[src/rtl/arya_loader_pkg.sv]
`default_nettype none
// arya_loader_pkg: shared types and sizes for the arya memory loader.
// Rev 1.0
package arya_loader_pkg;
  localparam int BYTES_PER_WORD = 8;
  localparam int MEM_ADDR_W     = 10;
  localparam int DATA_W         = 64;
  localparam int CNT_W          = 11;

  typedef enum logic [2:0] {
    S_IDLE         = 3'd0,
    S_LOAD_COLLECT = 3'd1,
    S_LOAD_WRITE   = 3'd2,
    S_VER_COLLECT  = 3'd3,
    S_VER_READ     = 3'd4,
    S_VER_CMP      = 3'd5,
    S_DONE         = 3'd6,
    S_FAIL         = 3'd7
  } loader_state_e;
endpackage
`default_nettype wire

[src/rtl/arya_mem_loader_packer.sv]
`default_nettype none
// byte_word_packer: gathers 8 stream bytes into a little-endian 64-bit word.
// Rev 1.0
module byte_word_packer
  import arya_loader_pkg::*;
(
  input  logic              clk,
  input  logic              reset,
  input  logic [7:0]        in_byte,
  input  logic              strobe,
  input  logic              clear,
  output logic [DATA_W-1:0] word,
  output logic              word_full
);

  logic [2:0]        cnt_q, cnt_d;
  logic [DATA_W-1:0] word_q, word_d;

  always_comb begin
    cnt_d  = cnt_q;
    word_d = word_q;
    if (clear) begin
      cnt_d  = '0;
      word_d = '0;
    end else if (strobe) begin
      word_d[{cnt_q, 3'b000} +: 8] = in_byte;
      cnt_d                        = cnt_q + 3'd1;
    end
  end

  always_ff @(posedge clk or posedge reset) begin
    if (reset) begin
      cnt_q  <= '0;
      word_q <= '0;
    end else begin
      cnt_q  <= cnt_d;
      word_q <= word_d;
    end
  end

  // Word includes the byte arriving this cycle so the completed word is usable immediately.
  assign word      = word_d;
  assign word_full = strobe && !clear && (cnt_q == 3'(BYTES_PER_WORD - 1));

endmodule
`default_nettype wire

[src/rtl/arya_mem_loader.sv]
`default_nettype none
// arya_mem_loader: writes a byte-streamed image into arya memory, re-reads it
// against a second pass of the stream and releases cpu_hold once it matches. Rev 1.0
module arya_mem_loader
  import arya_loader_pkg::*;
#(
  parameter int LOAD_WORDS = 1024
) (
  input  logic                  clk,
  input  logic                  reset,
  input  logic                  start,
  input  logic [7:0]            in_data,
  input  logic                  in_valid,
  output logic                  in_ready,
  output logic [MEM_ADDR_W-1:0] mem_addr,
  output logic [DATA_W-1:0]     mem_wdata,
  output logic                  setup_mem,
  output logic                  verify_mem,
  input  logic [DATA_W-1:0]     mem_rdata,
  output logic                  cpu_hold,
  output logic                  done,
  output logic                  error,
  output logic [MEM_ADDR_W-1:0] error_addr
);

  localparam logic [CNT_W-1:0] LAST_ADDR = CNT_W'(LOAD_WORDS - 1);

  loader_state_e         state_q, state_d;
  logic [CNT_W-1:0]      addr_q, addr_d;
  logic [DATA_W-1:0]     mem_wdata_q, mem_wdata_d;
  logic [MEM_ADDR_W-1:0] error_addr_q, error_addr_d;
  logic in_ready_q, in_ready_d;
  logic setup_mem_q, setup_mem_d;
  logic verify_mem_q, verify_mem_d;
  logic cpu_hold_q, cpu_hold_d;
  logic done_q, done_d;
  logic error_q, error_d;

  logic              byte_xfer;
  logic              pack_clear;
  logic              word_full;
  logic [DATA_W-1:0] pack_word;

  assign byte_xfer = in_valid && in_ready_q;

  byte_word_packer u_packer (
    .clk       (clk),
    .reset     (reset),
    .in_byte   (in_data),
    .strobe    (byte_xfer),
    .clear     (pack_clear),
    .word      (pack_word),
    .word_full (word_full)
  );

  always_comb begin
    state_d      = state_q;
    addr_d       = addr_q;
    mem_wdata_d  = mem_wdata_q;
    error_addr_d = error_addr_q;
    error_d      = error_q;
    pack_clear   = 1'b0;

    case (state_q)
      S_IDLE, S_DONE, S_FAIL: begin
        if (start) begin
          state_d    = S_LOAD_COLLECT;
          addr_d     = '0;
          error_d    = 1'b0;
          pack_clear = 1'b1;
        end
      end
      S_LOAD_COLLECT: begin
        if (word_full) begin
          state_d     = S_LOAD_WRITE;
          mem_wdata_d = pack_word;
        end
      end
      S_LOAD_WRITE: begin
        if (addr_q == LAST_ADDR) begin
          addr_d  = '0;
          state_d = S_VER_COLLECT;
        end else begin
          addr_d  = addr_q + 1'b1;
          state_d = S_LOAD_COLLECT;
        end
      end
      S_VER_COLLECT: begin
        if (word_full) state_d = S_VER_READ;
      end
      S_VER_READ: state_d = S_VER_CMP;
      S_VER_CMP: begin
        // Read data returns one cycle after the verify strobe, i.e. now.
        if (mem_rdata != pack_word) begin
          error_addr_d = addr_q[MEM_ADDR_W-1:0];
          error_d      = 1'b1;
          state_d      = S_FAIL;
        end else if (addr_q == LAST_ADDR) begin
          state_d = S_DONE;
        end else begin
          addr_d  = addr_q + 1'b1;
          state_d = S_VER_COLLECT;
        end
      end
      default: state_d = S_IDLE;
    endcase

    // Outputs are registered by decoding the next state.
    in_ready_d   = (state_d == S_LOAD_COLLECT) || (state_d == S_VER_COLLECT);
    setup_mem_d  = (state_d == S_LOAD_WRITE);
    verify_mem_d = (state_d == S_VER_READ);
    done_d       = (state_d == S_DONE);
    cpu_hold_d   = (state_d != S_DONE);
  end

  always_ff @(posedge clk or posedge reset) begin
    if (reset) begin
      state_q      <= S_IDLE;
      addr_q       <= '0;
      mem_wdata_q  <= '0;
      error_addr_q <= '0;
      in_ready_q   <= 1'b0;
      setup_mem_q  <= 1'b0;
      verify_mem_q <= 1'b0;
      cpu_hold_q   <= 1'b1;
      done_q       <= 1'b0;
      error_q      <= 1'b0;
    end else begin
      state_q      <= state_d;
      addr_q       <= addr_d;
      mem_wdata_q  <= mem_wdata_d;
      error_addr_q <= error_addr_d;
      in_ready_q   <= in_ready_d;
      setup_mem_q  <= setup_mem_d;
      verify_mem_q <= verify_mem_d;
      cpu_hold_q   <= cpu_hold_d;
      done_q       <= done_d;
      error_q      <= error_d;
    end
  end

  assign in_ready   = in_ready_q;
  assign mem_addr   = addr_q[MEM_ADDR_W-1:0];
  assign mem_wdata  = mem_wdata_q;
  assign setup_mem  = setup_mem_q;
  assign verify_mem = verify_mem_q;
  assign cpu_hold   = cpu_hold_q;
  assign done       = done_q;
  assign error      = error_q;
  assign error_addr = error_addr_q;

endmodule
`default_nettype wire

[config.mk]
export PLATFORM = ihp-sg13g2
export DESIGN_NAME = arya_mem_loader
export DESIGN_NICKNAME = d
export VERILOG_FILES = /design/src/rtl/arya_loader_pkg.sv /design/src/rtl/arya_mem_loader_packer.sv /design/src/rtl/arya_mem_loader.sv
export SDC_FILE = /design/constraint.sdc
export NUM_CORES = 1
export LEC_CHECK = 0
export BUFFER_PORTS_ARGS = -buffer_cell sg13g2_buf_2
export CAP_MARGIN = 20
export CELL_PAD_IN_SITES_DETAIL_PLACEMENT = 0
export CELL_PAD_IN_SITES_GLOBAL_PLACEMENT = 1
export CORE_MARGIN = 20
export CORE_UTILIZATION = 45
export DETAILED_ROUTE_END_ITERATION = 10
export PLACE_DENSITY_LB_ADDON = 0.1
export SYNTH_ARGS = -nofsm -noshare
export SYNTH_HDL_FRONTEND = slang
export SYNTH_SLANG_ARGS = --single-unit
[constraint.sdc]
create_clock -name clk -period 8.7 [get_ports clk]
set_input_delay 0.87 -clock clk [delete_from_list [all_inputs] [get_ports clk]]
set_output_delay 0.87 -clock clk [all_outputs]
set_load 0.05 [all_outputs]
==> reports/results.ini <==
[floorplan]
die_x_um = 229.6
start_util = 0.4616
die_y_um = 229.6
row_count = 49
core_um2 = 35030
taps = 0
io_pins = 166
die_area_um2 = 52690

[setup_path]
path_class = in2reg
worstPathMaxFanout = 8
setup.worst_path.start_class = primary input
required_ns = 8.95
crit_arrival_ns = 3.72
worst_setup_path_end_kind = register
worst-r2r-setup-slack_ns = 5.51

[power_and_ir_drop]
p_int_mw = 2.006
seqPwrFrac = 0.459
switching_share = 0.2866
vdd_ir_drop_max_mv = 1.896
power_density_nw_per_um2 = 148.2
p_leak_nw = 1117
clock_power_share = 0.282
p_sw_uw = 806.2
p_comb_frac = 0.259

[clock_tree]
numCtsBuffers = 49
htreeDepth = 5
insertion_delay_ns = 0.38
clock-sinks = 161
hold_buffers = 0
clock_path_buffers = 3
cts.clk_slew.worst_paths_ns = 0.02
root_buffer = buf_8
ctsResizeCount = 0
cts_setup_buffers = 0
cts_tree = done

[yosys]
ys_types = 34
synth_compound_area_frac = 0.1187
postSynthCellCount = 941
synth_nets = 1017
yosysSeqAreaShare = 0.4878
synth-xor-area-share = 0.006285
yosysWarnings = 1
synth_seq_cells = 161
synth_comb_area_leader = simple AND/OR/NAND/NOR gates
synth_mux_area_frac = 0.09876
syn_area_um2 = 16170
avgSynthCellArea_um2 = 17.18
yosys.area_share.simple = 0.2159

[drt]
routed_wl_um = 45880
first_pass_iters = 4
wl_metal4_um = 2565
drt-metal2-wl_um = 20660
first_iter_violations = 688
vias = 8259
avgRoutedWirePerCell_um = 39.41
topRoutingLayerUsed = Metal5
drcViolationCount = 0
vias_per_cell = 7.095
postRouteAntennaNets = 0
metal3WireLength_um = 22610

[finish]
fill_cells = 1956
mostFrequentLayoutCells = buf_2 (165), dfrbpq_1 (161), buf_1 (102)
drive_above_1_share = 0.1933
diodes = 0
mostFrequentLayoutCell = buf_2
register_area_um2 = 7887
multi_input_area_um2 = 7109
area_delta_synth_final_pct = 17.41
layout.nets = 1241
fin_util = 0.5419

[timing]
min_period_over_period = 0.3981
finalClockSkew_ns = 0.008843
fanout_violations = 1
rsz0062_at_grt = no
finalSetupViolCount = 0
relSlewSlack = 0.7944
report.final.hold_viol_count = 0
whs_ns = 0.2722
worst_pin_slew_ns = 0.5156
finalSetupTns_ns = 0
layout_min_cycle_time_ns = 3.464
max_clock_freq_mhz = 288.7
finalMaxSlewViolations = 0

[status]
status = complete, but fails checks
violations = fanout limit

[global_route]
grt_use_total = 0.1135
grt_pass1_wl_um = 65310
antenna_found_initial = 0
first_global_vias = 8496
grt.overflow.total = 0
grt_max_degree = 17

[placed_design]
gp_congestion = 0.5544
io_buffers = 165
place_hpwl_um = 36460

[min_path]
hp-class = reg2reg

[job]
cap_violations = 0

## through the flow
stage | power [mW] | std cells | instance area, µm² | worst slack, ns
after floorplan | 1.822 | 941 | 16170 | 4.882
after global placement | 2.018 | 1114 | 17470 | 4.954
after detailed placement | 2.010 | 1114 | 17470 | 4.905
after CTS | 2.806 | 1164 | 18980 | 5.303
after global routing | 2.912 | 1164 | 18980 | 5.047
final | 2.813 | 1164 | 18980 | 5.236
## power groups by stage
stage	sequential, mW	combinational [mW]	clock, mW
2_1_floorplan	1.34	0.478	0
3_3_place_gp	1.30	0.716	0
3_5_place_dp	1.30	0.711	0
4_1_cts	1.29	0.715	0.798
5_1_grt	1.30	0.779	0.830
6_report	1.29	0.727	0.794
## state kept, by name (all words and copies together), names as in the netlist
register         flops
done                 1
error_addr          10
addr_q              11
state_q              3
setup_mem            1
verify_mem           1
u_packer.word_q     64
error                1
in_ready             1
u_packer.cnt_q       3
mem_wdata           64
cpu_hold             1
## worst max-delay path, stage by stage
cell and delay [ns]:
buf_2 0.07, buf_1 0.17, nand3_1 0.12, o21ai_1 0.21, buf_1 0.27, buf_1 0.19
buf_1 0.20, a21oi_1 0.10, xnor2_1 0.15, nand4_1 0.28, nor3_2 0.16, nand4_1 0.27
nand2_2 0.20, buf_1 0.25, mux2_1 0.21
## logic make-up (layout without fill, tap and decap cells)
group	after synthesis	after routing
XOR/XNOR	7	7
buffers and inverters	138	361
AND/OR/NAND/NOR	356	356
multiplexers	88	88
flip-flops	161	161
AO/OA/AOI/OAI	191	191
## Yosys cell counts
cell type  count  share of area
xnor2_1        4         0.0036
a221oi_1      26          0.023
a21oi_1       68          0.038
a21o_1         5         0.0039
nor3_1        38          0.021
or4_1         10         0.0090
nand4_1       26          0.018
inv_1         44          0.015
or2_1          7         0.0039
or3_1         22          0.017
nand3b_1       7         0.0055
nand2b_1      17         0.0095
nor3_2         3         0.0030
buf_4         14          0.013
a22oi_1       15          0.010
o21ai_1       77          0.043
buf_8          7          0.010
nand2b_2       1        0.00090
mux2_1        88          0.099
nor2_1        32          0.014
nand2_1       35          0.016
nand3_1       72          0.040
nor2_2         2         0.0013
nor4_1        28          0.019
nor4_2         2         0.0027
buf_2         19          0.011
and4_1         7         0.0063
nand2_2        3         0.0020
and2_1        19          0.011
buf_1         54          0.024
xor2_1         3         0.0027
nor2b_1       18          0.010
dfrbpq_1     161           0.49
and3_1         7         0.0055
## final cells by class
| cell class | instances | share of cell area |
|---|---|---|
| clock buffer | 49 | 0.07924 |
| clock inverter | 1 | 0.0002868 |
| inverter | 44 | 0.01262 |
| multi-input combinational | 642 | 0.3745 |
| sequential | 161 | 0.4155 |
| timing repair buffer | 267 | 0.1179 |
## per-layer routing
layer,track usage,up-vias
Metal5,0,-
Metal4,0.004601,8
Metal3,0.2005,323
Metal2,0.2543,3958
Metal1,-,3970
## final timing paths
kind / depth (start not counted) / startpoint / end
max: 15 / start / error_addr[7]
min: 2 / addr_q[10] / addr_q[10]
max reg2reg: 13 / state_q[0] / error_addr[7]
min reg2reg: 2 / addr_q[10] / addr_q[10]
max in group asynchronous: 7 / reset / mem_wdata[26]
min in group asynchronous: 2 / reset / mem_wdata[49]
No activity file was read; power rests on OpenSTA's default activity.
